===== src/rtl/ai_pkg.sv =====
// rtl/ai_pkg.sv - shared states, accelerator register map and board constants for the AI shot sequencer
package ai_pkg;

  localparam int         CELLS   = 100;
  localparam logic [6:0] NO_CELL = 7'd127;

  localparam logic [2:0] AI_ADDR_START    = 3'd0;
  localparam logic [2:0] AI_ADDR_FIRED_LO = 3'd1;
  localparam logic [2:0] AI_ADDR_FIRED_HI = 3'd2;
  localparam logic [2:0] AI_ADDR_HITS_LO  = 3'd3;
  localparam logic [2:0] AI_ADDR_HITS_HI  = 3'd4;
  localparam logic [2:0] AI_ADDR_SHIPS    = 3'd5;

  typedef enum logic [3:0] {
    S_IDLE,
    S_WR_F0,
    S_WR_F1,
    S_WR_H0,
    S_WR_H1,
    S_WR_SH,
    S_START,
    S_BUSY,
    S_READ,
    S_CHECK,
    S_SCAN,
    S_DONE
  } state_t;

endpackage


===== src/rtl/ai_free_scan.sv =====
// rtl/ai_free_scan.sv - walks the board one cell per cycle and reports the first unfired cell
module ai_free_scan #(
  parameter int CELLS = 100
) (
  input  logic             i_clk,
  input  logic             i_rst_n,
  input  logic             i_start,
  input  logic [CELLS-1:0] i_fired,
  output logic             o_done,
  output logic [6:0]       o_idx
);
  import ai_pkg::*;

  logic       r_run;
  logic [6:0] r_pos;
  logic       w_free;
  logic       w_last;

  assign w_free = !i_fired[r_pos];
  assign w_last = (r_pos == 7'(CELLS - 1));
  assign o_done = r_run && (w_free || w_last);
  assign o_idx  = w_free ? r_pos : NO_CELL;

  always_ff @(posedge i_clk or negedge i_rst_n) begin
    if (!i_rst_n) begin
      r_run <= 1'b0;
      r_pos <= 7'd0;
    end else if (i_start) begin
      r_run <= 1'b1;
      r_pos <= 7'd0;
    end else if (r_run) begin
      if (o_done) r_run <= 1'b0;
      else        r_pos <= r_pos + 7'd1;
    end
  end

endmodule


===== src/rtl/ai_shot_sequencer.sv =====
// rtl/ai_shot_sequencer.sv - owns the computer player's board and drives the density accelerator per shot
module ai_shot_sequencer #(
  parameter int TIMEOUT_CYCLES = 2047,
  parameter int CELLS          = 100
) (
  input  logic        i_clock,
  input  logic        i_reset_n,
  input  logic        i_new_game,
  input  logic        i_shot_req,
  output logic        o_shot_valid,
  output logic [6:0]  o_shot_idx,
  output logic        o_fallback,
  input  logic        i_result_valid,
  input  logic [6:0]  i_result_idx,
  input  logic        i_result_hit,
  input  logic        i_sunk_valid,
  input  logic [2:0]  i_sunk_id,
  output logic        o_busy,
  output logic        o_err_drop,
  output logic [2:0]  o_ai_addr,
  output logic        o_ai_write,
  output logic        o_ai_read,
  output logic [63:0] o_ai_wdata,
  input  logic        i_ai_waitreq,
  input  logic [63:0] i_ai_rdata
);
  import ai_pkg::*;

  localparam int CNT_W = $clog2(TIMEOUT_CYCLES + 1);

  state_t             r_state, w_next;
  logic [CELLS-1:0]   r_fired, r_hits;
  logic [4:0]         r_ships;
  logic               r_err_drop, r_abort, r_req_pend, r_seen;
  logic [CNT_W-1:0]   r_cnt;
  logic [6:0]         r_rd_idx, r_shot_idx;
  logic               r_fallback;
  logic               w_abort, w_upd, w_cand_ok;
  logic               w_scan_start, w_scan_done;
  logic [6:0]         w_scan_idx;
  logic               w_is_wr;
  logic [2:0]         w_wr_addr;
  logic [63:0]        w_wr_data;
  state_t             w_wr_next;
  logic               w_unused_rdata;

  assign w_unused_rdata = ^i_ai_rdata[63:7];
  assign w_abort   = r_abort || (i_new_game && (r_state != S_IDLE));
  assign w_upd     = i_result_valid || i_sunk_valid || i_new_game;
  assign w_cand_ok = (r_rd_idx < 7'(CELLS)) && !r_fired[r_rd_idx];

  assign o_busy     = (r_state != S_IDLE);
  assign o_err_drop = r_err_drop;
  assign o_shot_idx = r_shot_idx;
  assign o_fallback = r_fallback;

  ai_free_scan #(.CELLS(CELLS)) u_scan (
    .i_clk   (i_clock),
    .i_rst_n (i_reset_n),
    .i_start (w_scan_start),
    .i_fired (r_fired),
    .o_done  (w_scan_done),
    .o_idx   (w_scan_idx)
  );

  always_comb begin
    w_next       = r_state;
    w_is_wr      = 1'b0;
    w_wr_addr    = AI_ADDR_START;
    w_wr_data    = 64'd0;
    w_wr_next    = S_IDLE;
    w_scan_start = 1'b0;
    o_ai_addr    = 3'd0;
    o_ai_write   = 1'b0;
    o_ai_read    = 1'b0;
    o_ai_wdata   = 64'd0;
    o_shot_valid = 1'b0;
    case (r_state)
      S_IDLE:  if ((i_shot_req || r_req_pend) && !w_upd) w_next = S_WR_F0;
      S_WR_F0: begin
        w_is_wr = 1'b1; w_wr_addr = AI_ADDR_FIRED_LO;
        w_wr_data = {14'd0, r_fired[49:0]}; w_wr_next = S_WR_F1;
      end
      S_WR_F1: begin
        w_is_wr = 1'b1; w_wr_addr = AI_ADDR_FIRED_HI;
        w_wr_data = {14'd0, r_fired[99:50]}; w_wr_next = S_WR_H0;
      end
      S_WR_H0: begin
        w_is_wr = 1'b1; w_wr_addr = AI_ADDR_HITS_LO;
        w_wr_data = {14'd0, r_hits[49:0]}; w_wr_next = S_WR_H1;
      end
      S_WR_H1: begin
        w_is_wr = 1'b1; w_wr_addr = AI_ADDR_HITS_HI;
        w_wr_data = {14'd0, r_hits[99:50]}; w_wr_next = S_WR_SH;
      end
      S_WR_SH: begin
        w_is_wr = 1'b1; w_wr_addr = AI_ADDR_SHIPS;
        w_wr_data = {59'd0, r_ships}; w_wr_next = S_START;
      end
      S_START: begin
        w_is_wr = 1'b1; w_wr_addr = AI_ADDR_START; w_wr_next = S_BUSY;
      end
      S_BUSY: begin
        // An aborted shot still lets the accelerator finish before returning to idle.
        if (r_seen && !i_ai_waitreq) begin
          w_next = w_abort ? S_IDLE : S_READ;
        end else if (r_cnt == CNT_W'(TIMEOUT_CYCLES)) begin
          w_next       = w_abort ? S_IDLE : S_SCAN;
          w_scan_start = !w_abort;
        end
      end
      S_READ: begin
        o_ai_addr = AI_ADDR_START;
        o_ai_read = !i_ai_waitreq;
        if (!i_ai_waitreq) w_next = w_abort ? S_IDLE : S_CHECK;
      end
      S_CHECK: begin
        if (w_abort)        w_next = S_IDLE;
        else if (w_cand_ok) w_next = S_DONE;
        else begin
          w_next       = S_SCAN;
          w_scan_start = 1'b1;
        end
      end
      S_SCAN: begin
        if (w_abort)          w_next = S_IDLE;
        else if (w_scan_done) w_next = S_DONE;
      end
      S_DONE: begin
        o_shot_valid = !w_abort;
        w_next       = S_IDLE;
      end
      default: w_next = S_IDLE;
    endcase
    if (w_is_wr) begin
      o_ai_addr  = w_wr_addr;
      o_ai_wdata = w_wr_data;
      o_ai_write = !i_ai_waitreq;
      if (!i_ai_waitreq) w_next = w_abort ? S_IDLE : w_wr_next;
    end
  end

  always_ff @(posedge i_clock or negedge i_reset_n) begin
    if (!i_reset_n) begin
      r_state    <= S_IDLE;
      r_abort    <= 1'b0;
      r_req_pend <= 1'b0;
      r_seen     <= 1'b0;
      r_cnt      <= '0;
      r_rd_idx   <= 7'd0;
      r_shot_idx <= 7'd0;
      r_fallback <= 1'b0;
    end else begin
      r_state    <= w_next;
      r_abort    <= w_abort && (w_next != S_IDLE);
      r_req_pend <= (r_state == S_IDLE) && (i_shot_req || r_req_pend) && w_upd;
      if (r_state == S_START) begin
        r_seen <= 1'b0;
        r_cnt  <= '0;
      end else if (r_state == S_BUSY) begin
        r_seen <= r_seen || i_ai_waitreq;
        r_cnt  <= r_cnt + CNT_W'(1);
      end
      if ((r_state == S_READ) && !i_ai_waitreq) r_rd_idx <= i_ai_rdata[6:0];
      if (w_next == S_DONE) begin
        r_shot_idx <= (r_state == S_SCAN) ? w_scan_idx : r_rd_idx;
        r_fallback <= (r_state == S_SCAN);
      end
    end
  end

  // Board edits are only trusted while idle; anything arriving mid-shot is dropped and flagged.
  always_ff @(posedge i_clock or negedge i_reset_n) begin
    if (!i_reset_n) begin
      r_fired    <= '0;
      r_hits     <= '0;
      r_ships    <= 5'b11111;
      r_err_drop <= 1'b0;
    end else if (i_new_game) begin
      r_fired    <= '0;
      r_hits     <= '0;
      r_ships    <= 5'b11111;
      r_err_drop <= 1'b0;
    end else if (r_state == S_IDLE) begin
      if (i_result_valid) begin
        if (i_result_idx < 7'(CELLS)) begin
          r_fired[i_result_idx] <= 1'b1;
          r_hits[i_result_idx]  <= i_result_hit;
        end else begin
          r_err_drop <= 1'b1;
        end
      end
      if (i_sunk_valid) begin
        if (i_sunk_id < 3'd5) r_ships[i_sunk_id] <= 1'b0;
        else                  r_err_drop <= 1'b1;
      end
    end else if (i_result_valid || i_sunk_valid) begin
      r_err_drop <= 1'b1;
    end
  end

endmodule

===== config.mk =====
export PLATFORM = asap7
export DESIGN_NAME = ai_shot_sequencer
export DESIGN_NICKNAME = d
export VERILOG_FILES = /design/src/rtl/ai_pkg.sv /design/src/rtl/ai_free_scan.sv /design/src/rtl/ai_shot_sequencer.sv
export SDC_FILE = /design/constraint.sdc
export NUM_CORES = 1
export LEC_CHECK = 0
export BUFFER_PORTS_ARGS = -buffer_cell BUFx2_ASAP7_75t_R
export CORE_MARGIN = 2
export CORE_UTILIZATION = 65
export CORNER = BC
export CTS_CLUSTER_DIAMETER = 15
export CTS_CLUSTER_SIZE = 40
export DETAILED_ROUTE_END_ITERATION = 7
export PLACE_DENSITY = 0.88
export SETUP_SLACK_MARGIN = 10.0
export SYNTH_ARGS = -nofsm -noshare
export SYNTH_HDL_FRONTEND = slang
export SYNTH_SLANG_ARGS = --single-unit

===== constraint.sdc =====
# times in ps, capacitances in fF
create_clock -name i_clock -period 530 [get_ports i_clock]
set_input_delay 159 -clock i_clock [delete_from_list [all_inputs] [get_ports i_clock]]
set_output_delay 159 -clock i_clock [all_outputs]
set_load 1 [all_outputs]

# Word level (Yosys, flattened, before mapping)
# Index checks and enable logic that the tools add are counted.
[classes]
addsub = 2
order_cmp = 9
eq_ne = 15
n_mux = 69
n_bitwise = 3
n_reduce_logical = 37
[ops]
columns = ["operator", "count"]
rows = [
  ["100-bit two-way mux", 8],
  ["50-bit case mux with 5 select lines", 1],
  ["100-bit bitwise mux", 1],
  ["100-bit OR", 1],
  ["64-bit two-way mux", 1],
  ["4-bit two-way mux", 13],
  ["7-bit two-way mux", 5],
  ["1-bit two-way mux", 25],
  ["7-bit by 8-bit < comparator with 1-bit output (second input constant)", 3],
  ["4-bit case mux with 6 select lines", 1],
  ["11-bit two-way mux", 2],
  ["4-bit equality test (second input constant)", 5],
  ["5-bit two-way mux", 4],
  ["3-bit case mux with 6 select lines", 1],
  ["4-bit by 3-bit equality test with 1-bit output (second input constant)", 4],
  ["3-bit case mux with 5 select lines", 1],
  ["1-bit binary-select mux with 7-bit select", 2],
  ["7-bit < comparator (second input constant)", 2],
  ["2-bit nonzero test", 7],
  ["11-bit by 1-bit adder with 11-bit output (second input constant)", 1],
  ["11-bit equality test (second input constant)", 1],
  ["1-bit logical AND", 11],
  ["4-bit by 2-bit equality test with 1-bit output (second input constant)", 2],
  ["4-bit nonzero test", 2],
  ["other kinds (21)", 31],
]
[totals]
register_bits = 247
inputBits = 82
output_inout_bits = 80

# Logic depth before layout (Yosys ltp)
# Gate-level depths: netlist of the first run.
[depth]
word_depth = 12
ltp_mapped = 11
depth_no_buf = 10

# By module
# A second synthesis of the first run with hierarchy kept.
[unflattened]
cells_unflattened = 1645
hier_area_um2 = 224.722
[modules_own_cells]
columns = ["mod", "n_inst", "cells_per_inst", "area_each_um2", "seq_area_each_um2"]
rows = [
  ["ai_shot_sequencer", 1, 1389, 199.236, 90.600],
  ["ai_free_scan", 1, 256, 25.486, 3.033],
]

# Worst setup path before layout of the first run
# No wires, ideal clock.
[synth_path]
path_kind = "input-to-output"
start = "input port i_ai_waitreq"
end = "output port o_ai_read"
arrival_ps = 244.7
required_ps = 371.0
slack_ps = 126.3
cell_stages = 4
cell_sequence = "BUFx2 > OR4x1 > BUFx2 > INVx1"
[synth_via]
elab_chain_cells = 2
[synth_rtl]
columns = ["item", "line", "source"]
rows = [
  ["start, declared", "ai_shot_sequencer.sv:24", "input logic i_ai_waitreq,"],
  ["1-bit zero test", "ai_shot_sequencer.sv:114", "o_ai_read = !i_ai_waitreq;"],
  ["1-bit two-way mux", "ai_shot_sequencer.sv:78", "case (r_state)"],
  ["end, declared", "ai_shot_sequencer.sv:22", "output logic o_ai_read,"],
]
# No other way between the ends.

# Worst setup path after layout of the first run
[layout_path]
start = "register r_state[1]"
end = "output port o_ai_wdata[33]"
[layout_via]
elab_chain_cells = 4
[layout_rtl]
columns = ["item", "line", "source"]
rows = [
  ["start, declared", "ai_shot_sequencer.sv:31", "state_t r_state, w_next;"],
  ["start signal, assigned", "ai_shot_sequencer.sv:154", "r_state <= w_next;"],
  ["4-bit by 3-bit equality test with 1-bit output (tied with other cells)", "ai_shot_sequencer.sv:78", ""],
  ["6-bit OR reduction (no line)", "n/a", ""],
  ["1-bit two-way mux", "ai_shot_sequencer.sv:78", ""],
  ["64-bit two-way mux *", "ai_shot_sequencer.sv:135", "if (w_is_wr) begin"],
  ["end, declared", "ai_shot_sequencer.sv:23", "output logic [63:0] o_ai_wdata,"],
]
# Every way passes the cells marked *; elsewhere a longest branch is shown, timed or not.

==> results of run 1 <==
[where the power goes]
part           switching (mW)  leakage, nW  internal (mW)  total (mW)
clock                   0.219         1.85         0.0918       0.311
sequential             0.0215         25.1          0.421       0.442
combinational           0.268         88.4          0.155       0.423
[synth_stat cells (20+ instances only)]
master         n
DFFASRHQNx1  247
AND2x2        47
OR4x1         20
OR3x1         61
OA211x2      175
OR2x2         85
NAND2x1      188
AO21x1        54
AOI21x1      100
OA21x2        38
OA222x2       50
AND3x1        30
OAI21x1       67
NOR2x1        27
INVx1         99
BUFx2        126
[logic make-up after synthesis]
group	synth area share (%)
and+or+nand+nor	19.6
DFF	43.3
adders and majority gates	0.0607
buffers and inverters	6.59
AOI/OAI and AO/OA	29.9
xor gates and xnor gates	0.459
other	0.0405
[worst reg2reg max path, delay by kind of cell (launching register included)]
kind                   cells  stage delay (ps)
AND/OR/NAND/NOR            4              100
buffers and inverters      1               52
AO/OA/AOI/OAI              4              121
flip-flops                 1              101
[final cells by class]
| class | instances | area, µm² | share of cell area [%] |
|---|---|---|---|
| multi-input combinational | 1015 | 108 | 46.4 |
| sequential | 247 | 93.6 | 40.2 |
| tie | 261 | 11.4 | 4.90 |
| timing repair buffer | 113 | 9.16 | 3.93 |
| inverter | 100 | 4.40 | 1.89 |
| tap | 132 | 3.85 | 1.65 |
| clock buffer | 11 | 1.71 | 0.732 |
| clock inverter | 2 | 0.642 | 0.275 |
[sequential cells by signal (all words and copies together) (netlist names), 4 cells and up]
signal / flops
u_scan.r_pos: 7
r_hits: 100
r_rd_idx: 7
o_shot_idx: 7
r_state: 4
r_fired: 100
r_ships: 5
r_cnt: 11
[per-layer routing]
layer	vias to the layer above	wire length (µm)	share of wire (%)	GRT usage, %
M4	109	961	18	3.69
M2	9011	1640	31	29.9
M6	0	8	0.15	0
M5	2	97	1.8	1.37
M7	-	0	0	0
M3	1860	2630	49	25.1
M1	5608	-	-	-
[worst paths after layout]
check	startpoint	endpoint	slack [ps]	depth (start not counted)
setup / recovery	r_state[1]	o_ai_wdata[33]	26	7
hold / removal	r_ships[1]	r_ships[1]	39	1
setup reg to reg	u_scan.r_pos[1]	o_shot_idx[4]	138	9
hold reg to reg	r_ships[1]	r_ships[1]	39	1
max in group asynchronous	i_reset_n	r_fired[95]	320	2
min in group asynchronous	i_reset_n	r_hits[62]	86	1
==> qor.csv, run 1 <==
metric,value,unit
Initial DRC Count,543,
n_diodes,0,
worst hold margin,38.8,ps
first-pass GRT wire length,8050,µm
Max-cap violations,0,
die width,22.2,µm
CTS tree,done,
Crit Path Class,reg2out,
"FF+latch count, synth",247,
Worst IR Drop VDD,3.01,mV
Crit Path Max Fanout,50,
crit-path cells,INVx1 > AND3x1 > NAND2x1 > BUFx6f > OA222x2 > OAI21x1 > BUFx2,
Final Cell Area,233,µm²
post-layout util,72.1,%
outcome,finished clean,
fillers,1630,
critical path required time,371,ps
Final ANT Viol Nets,0,
Setup WS post-layout,25.6,ps
grt total ovfl,0,
Syn. warnings,1,
final hold viol count,0,
mapped cell area,216,µm²
WL per Instance,2.84,µm
Die Span Y,22.2,µm
fin crit share,95.2,%
slew margin rel.,34.4,%
register area share after synthesis,43.3,%
Post-DP HPWL,3620,µm
vias in the first global route,14100,
hold_buf cts,0,
syn avg cell area,0.145,µm²
row cnt,66,
top cell type's share of synthesized area,43.3,%
RD Place Congestion,0.619,
die area,494,µm²
"Max stage delay cell, worst path",DFFASRHQNx1,
Worst-path clk slew,38,ps
Post-DP Area,231,µm²
area grow syn2layout,7.79,%
clock tree buffer depth,3,
pwr dens,5050,mW/mm²
clock root cell,BUFx4,
"FFs w/ async S/R, synth",100,%
number of distinct library cells after synthesis,42,
Remaining DRCs,0,
most frequent cells in the layout,"247 x DFFASRHQNx1, 247 x TIEHIx1, 188 x NAND2x1",
final setup vio count,0,
H-tree levels,1,
core footprint,323,µm²
pin count of the biggest net entering global routing,105,
share of cells above drive strength 1,31.2,%
Critical Path AT,345,ps
Post-Route WL,5340,µm
leading area contributor after synthesis,DFFASRHQNx1,
Vias/cell,8.82,
ys flop type,DFFASRHQNx1,
CP Launch Type,register,
worst slew pin tran,210,ps
Leak Pwr,115,nW
count of pins over their slew limit,0,
Finished Layout Cells,1881,
post-CTS repair timing setup buffer count,0,
pre-CTS setup slack,94.1,ps
Synth area leaders,"DFFASRHQNx1 43%, OA211x2 9.4%, NAND2x1 7.6%",
DR vias,16600,
CP bufs+invs,3,
Worst Setup End Kind,output port,
CTS buffer count,10,
Fmax,1.98,GHz
clk_skew,11.0,ps
Clock Sinks,247,
initial core utilization,66.9,%
Hold WC Path Type,reg2reg,
dpl cells,1868,
CP peak stage delay,85,ps
GRT Overall Usage,12.3,%
number of detailed-route iterations in the first pass,6,
family with the most delay on the worst path,flip-flops,
fin nets,1830,
unrepaired setup endpoints after global routing,false,
# resized after CTS,0,
Final min period,504,ps
Port Buffers,90,
io pins,162,
setup tns final,0,ps
Total Power,1.18,mW
Post-Syn Instances,1495,
clock latency at the later pin of the worst-skew pair,74,ps
(Power assumes the default switching activity.)
==> run 2, diff against run 1 <==
--- a/config.mk
+++ b/config.mk
@@ -5,6 +5,7 @@
 export SDC_FILE = /design/constraint.sdc
 export NUM_CORES = 1
 export LEC_CHECK = 0
+export ABC_AREA = 1
 export BUFFER_PORTS_ARGS = -buffer_cell BUFx2_ASAP7_75t_R
 export CORE_MARGIN = 2
 export CORE_UTILIZATION = 65
==> qor.csv, run 2 <==
metric,value,unit,change
die width,22.8,µm,+2.4%
area grow syn2layout,7.38,%,
ys flop type,DFFASRHQNx1,,
"Max stage delay cell, worst path",DFFASRHQNx1,,
pin count of the biggest net entering global routing,109,,+3.8%
critical path required time,371,ps,about the same
"FFs w/ async S/R, synth",100,%,unchanged
mapped cell area,229,µm²,+5.9%
Initial DRC Count,602,,+11%
clock latency at the later pin of the worst-skew pair,76,ps,+2 ps
Die Span Y,22.8,µm,+2.4%
Post-Syn Instances,1801,,+20%
crit-path cells,NOR2x1 > INVx1 > NOR2x2 > BUFx6f > AO32x1 > AO221x1 > BUFx2,,
number of detailed-route iterations in the first pass,4,,-2
Vias/cell,8.32,,-5.6%
count of pins over their slew limit,0,,unchanged
Max-cap violations,0,,unchanged
clock root cell,BUFx4,,
share of cells above drive strength 1,15.5,%,-16 points
post-CTS repair timing setup buffer count,0,,unchanged
CTS tree,done,,
grt total ovfl,0,,unchanged
setup tns final,0,ps,unchanged
Remaining DRCs,0,,unchanged
Final ANT Viol Nets,0,,unchanged
Post-DP HPWL,4000,µm,+10%
fin crit share,95.1,%,about the same
family with the most delay on the worst path,buffers and inverters,,
leading area contributor after synthesis,DFFASRHQNx1,,
final setup vio count,0,,unchanged
die area,518,µm²,+4.8%
# resized after CTS,0,,unchanged
Largest regs,"r_fired (100), r_hits (100), r_cnt (11)",,
Worst R2R Path Depth,13,,+4
Setup crit end,o_ai_wdata[7],,
CTS buffer count,10,,unchanged
CP peak stage delay,61,ps,-24 ps
Worst IR Drop VDD,2.57,mV,-15%
most frequent cells in the layout,"339 x INVx1, 247 x DFFASRHQNx1, 247 x TIEHIx1",,
Reg-to-Reg End,o_shot_idx[2],,
pwr dens,3370,mW/mm²,-33%
final hold viol count,0,,unchanged
Synth area leaders,"DFFASRHQNx1 41%, AND3x1 7.9%, INVx1 6.5%",,
commonest cells in the netlist,"340 x INVx1, 247 x DFFASRHQNx1, 206 x AND3x1, 150 x AO21x1, 132 x OA21x2",,
Worst Setup End Kind,output port,,
dpl cells,2176,,+16%
syn avg cell area,0.127,µm²,-12%
WL per Instance,2.73,µm,-3.9%
"FF+latch count, synth",247,,unchanged
Final min period,504,ps,-0.143 ps
clock tree buffer depth,3,,unchanged
RR Startpoint,r_rd_idx[0],,
io pins,162,,unchanged
pre-CTS setup slack,99.1,ps,+5.05 ps
top-count cell post-synth,INVx1,,
R2R Setup Slk,98,ps,-40 ps
row cnt,68,,+3.0%
n_diodes,0,,unchanged
RD Place Congestion,0.602,,-2.8%
first-pass GRT wire length,8880,µm,+10%
Crit Path Max Fanout,24,,-52%
core footprint,343,µm²,+6.1%
number of distinct library cells after synthesis,33,,-21%
unrepaired setup endpoints after global routing,false,,
top cell type's share of synthesized area,40.9,%,-2.4 points
vias in the first global route,15800,,+12%
initial core utilization,66.7,%,-0.11 points
CP startpoint,r_state[0],,
H-tree levels,1,,unchanged
Hold WC Path Type,reg2reg,,
Worst-path clk slew,32,ps,-6 ps
"most common cell after layout, fill and taps aside",INVx1,,
clk_skew,12.5,ps,+1.59 ps
register area share after synthesis,40.9,%,-2.4 points
CP Launch Type,register,,
Port Buffers,90,,unchanged
Post-Route WL,5970,µm,+12%
Total Power,0.829,mW,-30%
Leak Pwr,131,nW,+14%
Crit Path Class,reg2out,,
outcome,finished clean,,
DR vias,18200,,+9.9%
Fmax,1.98,GHz,about the same
Finished Layout Cells,2190,,+16%
Setup WS post-layout,25.7,ps,+0.143 ps
worst slew pin tran,250,ps,+39.7 ps
Syn. warnings,1,,unchanged
fin nets,2134,,+17%
GRT Overall Usage,13.5,%,+1.2 points
CP bufs+invs,3,,unchanged
Critical Path AT,345,ps,about the same
Clock Sinks,247,,unchanged
hold_buf cts,0,,unchanged
slew margin rel.,22.0,%,-12 points
critical path depth,7,,unchanged
## run 2: changes by cell type in the layout (fill, tap and decap cells not counted), moves of 50 or more
cell,delta
OA222x2,-50
NAND2x1,-117
OA21x2,+94
NOR2x1,+81
AND3x1,+175
INVx1,+241
AO32x1,+57
OA211x2,-172
OR3x1,-61
OR2x2,-85
AO21x1,+96
## run 2: per-stage QoR
step	cell area, µm²	hold slack [ps]	util, %
finish	246	39.0	71.7
global route	246	39.6	71.7
CTS	246	38.9	71.6
detailed placement	243	38.6	70.9
global placement	243	38.4	70.9
floorplan	240	37.1	-
## run 2: how the worst min path moves through the flow
stage                from          to  slack [ps]  depth (start not counted)
6_report       r_ships[4]  r_ships[4]          39                          1
5_1_grt        r_ships[4]  r_ships[4]          40                          1
2_1_floorplan  r_ships[4]  r_ships[4]          37                          1
3_3_place_gp   r_ships[4]  r_ships[4]          38                          1
3_5_place_dp   r_ships[4]  r_ships[4]          39                          1
4_1_cts        r_ships[4]  r_ships[4]          39                          1
## run 2: per-layer routing
metal  track usage [%]  up-vias  wire length (µm)
M6                   0        0                 6
M7                   0        -                 0
M2                31.0     9652              1650
M3                28.9     2133              3010
M5                1.86        4               144
M4                3.94      173              1160
M1                   -     6263                 -
## run 2: power breakdown
group	internal [mW]	switching (mW)
clock	0.0924	0.224
sequential	0.400	0.00198
combinational	0.0186	0.0920
## run 2: cell families after synthesis
logic type	after synthesis	share of synthesized area, %
buffers and inverters	481	11.2
AOI/OAI and AO/OA	629	30.4
xor gates and xnor gates	4	0.280
other	2	0.0382
and+or+nand+nor	438	17.1
DFF	247	40.9
## run 2: area by class of cell
class | instances | area (µm²)
fill | 1695 | 97.2
clock inverter | 3 | 0.889
multi-input combinational | 1071 | 110
inverter | 345 | 15.3
clock buffer | 11 | 1.71
tie | 261 | 11.4
timing repair buffer | 116 | 9.29
sequential | 247 | 93.6
tap | 136 | 3.97
==> run 3, diff against run 2 <==
--- a/config.mk
+++ b/config.mk
@@ -13,8 +13,10 @@
 export CTS_CLUSTER_DIAMETER = 15
 export CTS_CLUSTER_SIZE = 40
 export DETAILED_ROUTE_END_ITERATION = 7
+export MAX_ROUTING_LAYER = M5
 export PLACE_DENSITY = 0.88
 export SETUP_SLACK_MARGIN = 10.0
+export SLEW_MARGIN = 20
 export SYNTH_ARGS = -nofsm -noshare
 export SYNTH_HDL_FRONTEND = slang
 export SYNTH_SLANG_ARGS = --single-unit
==> qor.csv, run 3 (synthesized netlist as in run 2, its figures left out) <==
metric,value,unit,change
outcome,finished clean,,
fillers,1800,,+6.2%
Worst Setup End Kind,output port,,
pwr dens,3360,mW/mm²,-0.45%
fin crit share,95.4,%,+0.26 points
clk_skew,8.87,ps,-3.66 ps
core footprint,343,µm²,unchanged
area grow syn2layout,7.23,%,
Largest regs,"r_fired (100), r_hits (100), r_cnt (11)",,
area of the multi-input gates,110,µm²,unchanged
RD Place Congestion,0.677,,+12%
CP Launch Type,register,,
final hold viol count,0,,unchanged
CP peak stage delay,62,ps,about the same
setup tns final,0,ps,unchanged
Crit Path Class,reg2out,,
family with the most delay on the worst path,buffers and inverters,,
Total Power,0.824,mW,-0.59%
Initial DRC Count,599,,-0.50%
io pins,162,,unchanged
Leak Pwr,131,nW,about the same
CTS tree,done,,
grt total ovfl,0,,unchanged
vias in the first global route,15900,,+0.68%
Worst IR Drop VDD,2.54,mV,-1.0%
clock root cell,BUFx4,,
Final min period,506,ps,+1.36 ps
die area,518,µm²,unchanged
Port Buffers,90,,unchanged
most frequent cells in the layout,"339 x INVx1, 247 x DFFASRHQNx1, 247 x TIEHIx1",,
GRT Overall Usage,17.6,%,+4.1 points
Final ANT Viol Nets,0,,unchanged
clock latency at the later pin of the worst-skew pair,72,ps,-5 ps
final setup vio count,0,,unchanged
Critical Path AT,347,ps,about the same
"Max stage delay cell, worst path",DFFASRHQNx1,,
worst slew pin tran,259,ps,+9.20 ps
Vias/cell,8.33,,about the same
"most common cell after layout, fill and taps aside",INVx1,,
number of detailed-route iterations in the first pass,6,,+2
share of cells above drive strength 1,15.4,%,-0.082 points
fin nets,2134,,unchanged
Post-Route WL,5970,µm,unchanged
H-tree levels,1,,unchanged
Crit Path Max Fanout,24,,unchanged
WL per Instance,2.73,µm,about the same
CP bufs+invs,3,,unchanged
clock tree buffer depth,3,,unchanged
initial core utilization,66.7,%,unchanged
Worst-path clk slew,32,ps,about the same
crit-path cells,NOR2x1 > INVx1 > NOR2x2 > BUFx6f > AO32x1 > AO221x1 > BUFx2,,
unrepaired setup endpoints after global routing,false,,
Post-DP HPWL,4010,µm,+0.24%
die width,22.8,µm,unchanged
Hold WC Path Type,reg2reg,,
row cnt,68,,unchanged
Max-cap violations,0,,unchanged
n_diodes,0,,unchanged
count of pins over their slew limit,0,,unchanged
Clock Sinks,247,,unchanged
slew margin rel.,19.1,%,-2.9 points
pin count of the biggest net entering global routing,109,,unchanged
FF/Latch Area,93.6,µm²,unchanged
CTS buffer count,10,,unchanged
Remaining DRCs,0,,unchanged
first-pass GRT wire length,8870,µm,-0.11%
DR vias,18200,,unchanged
Fmax,1.98,GHz,-0.27%
Die Span Y,22.8,µm,unchanged
critical path required time,371,ps,about the same
[run 3: power by group]
part / switching, mW / internal, mW
Sequential: 0.00199 / 0.400
Clock: 0.221 / 0.0903
Combinational: 0.0923 / 0.0186
[run 3: repair_timing]
| item | 4_1_cts | 5_1_grt |
|---|---|---|
| gates resized for setup | 0 | 2 |
| setup buffers | 0 | 0 |
| hold buffers | 0 | 0 |
| endpoints found under the setup margin | 0 | 18 |
[run 3: stage by stage]
| stage | setup WS, ps | util, % | cells | instance area (µm²) | hold slack [ps] |
|---|---|---|---|---|---|
| floorplan | 132 | - | 2060 | 240 | 37.1 |
| global placement | 102 | 70.9 | 2176 | 243 | 38.4 |
| detailed placement | 100 | 70.9 | 2176 | 243 | 38.7 |
| CTS | 21.0 | 71.5 | 2188 | 245 | 39.0 |
| global route | 20.2 | 71.6 | 2188 | 246 | 39.7 |
| finish | 24.4 | 71.6 | 2188 | 246 | 39.1 |
[run 3: layout make-up]
| class | instances | area share (%) |
|---|---|---|
| multi-input combinational | 1071 | 44.7 |
| sequential | 247 | 38.1 |
| inverter | 345 | 6.21 |
| tie | 261 | 4.65 |
| timing repair buffer | 116 | 3.78 |
| tap | 136 | 1.62 |
| clock buffer | 11 | 0.695 |
| clock inverter | 1 | 0.226 |
[run 3: per-layer routing]
metal	wire [µm]	global-route usage [%]	vias to the layer above	part of all wire, %
M5	168	2.15	0	2.8
M1	-	-	6261	-
M7	0	-	-	0
M3	3010	29.0	2117	50
M6	0	-	0	0
M4	1140	3.58	180	19
M2	1650	30.8	9667	28
[run 3: path summary, 6_finish.rpt]
kind	startpoint	slack (ps)	to	cells past startpoint
hold / removal	r_ships[4]	39	r_ships[4]	1
min in group asynchronous	i_reset_n	95	r_cnt[6]	1
max in group asynchronous	i_reset_n	319	r_hits[94]	2
setup / recovery	r_state[0]	24	o_ai_wdata[7]	7
setup reg to reg	r_rd_idx[0]	108	o_shot_idx[1]	13
hold reg to reg	r_ships[4]	39	r_ships[4]	1
[run 3: worst register-to-register path: cells and delay by family (launching register included)]
kind                   cells  stage delay [ps]
AND/OR/NAND/NOR            3               57
AO/OA/AOI/OAI              8              148
buffers and inverters      2              132
flip-flops                 1               75
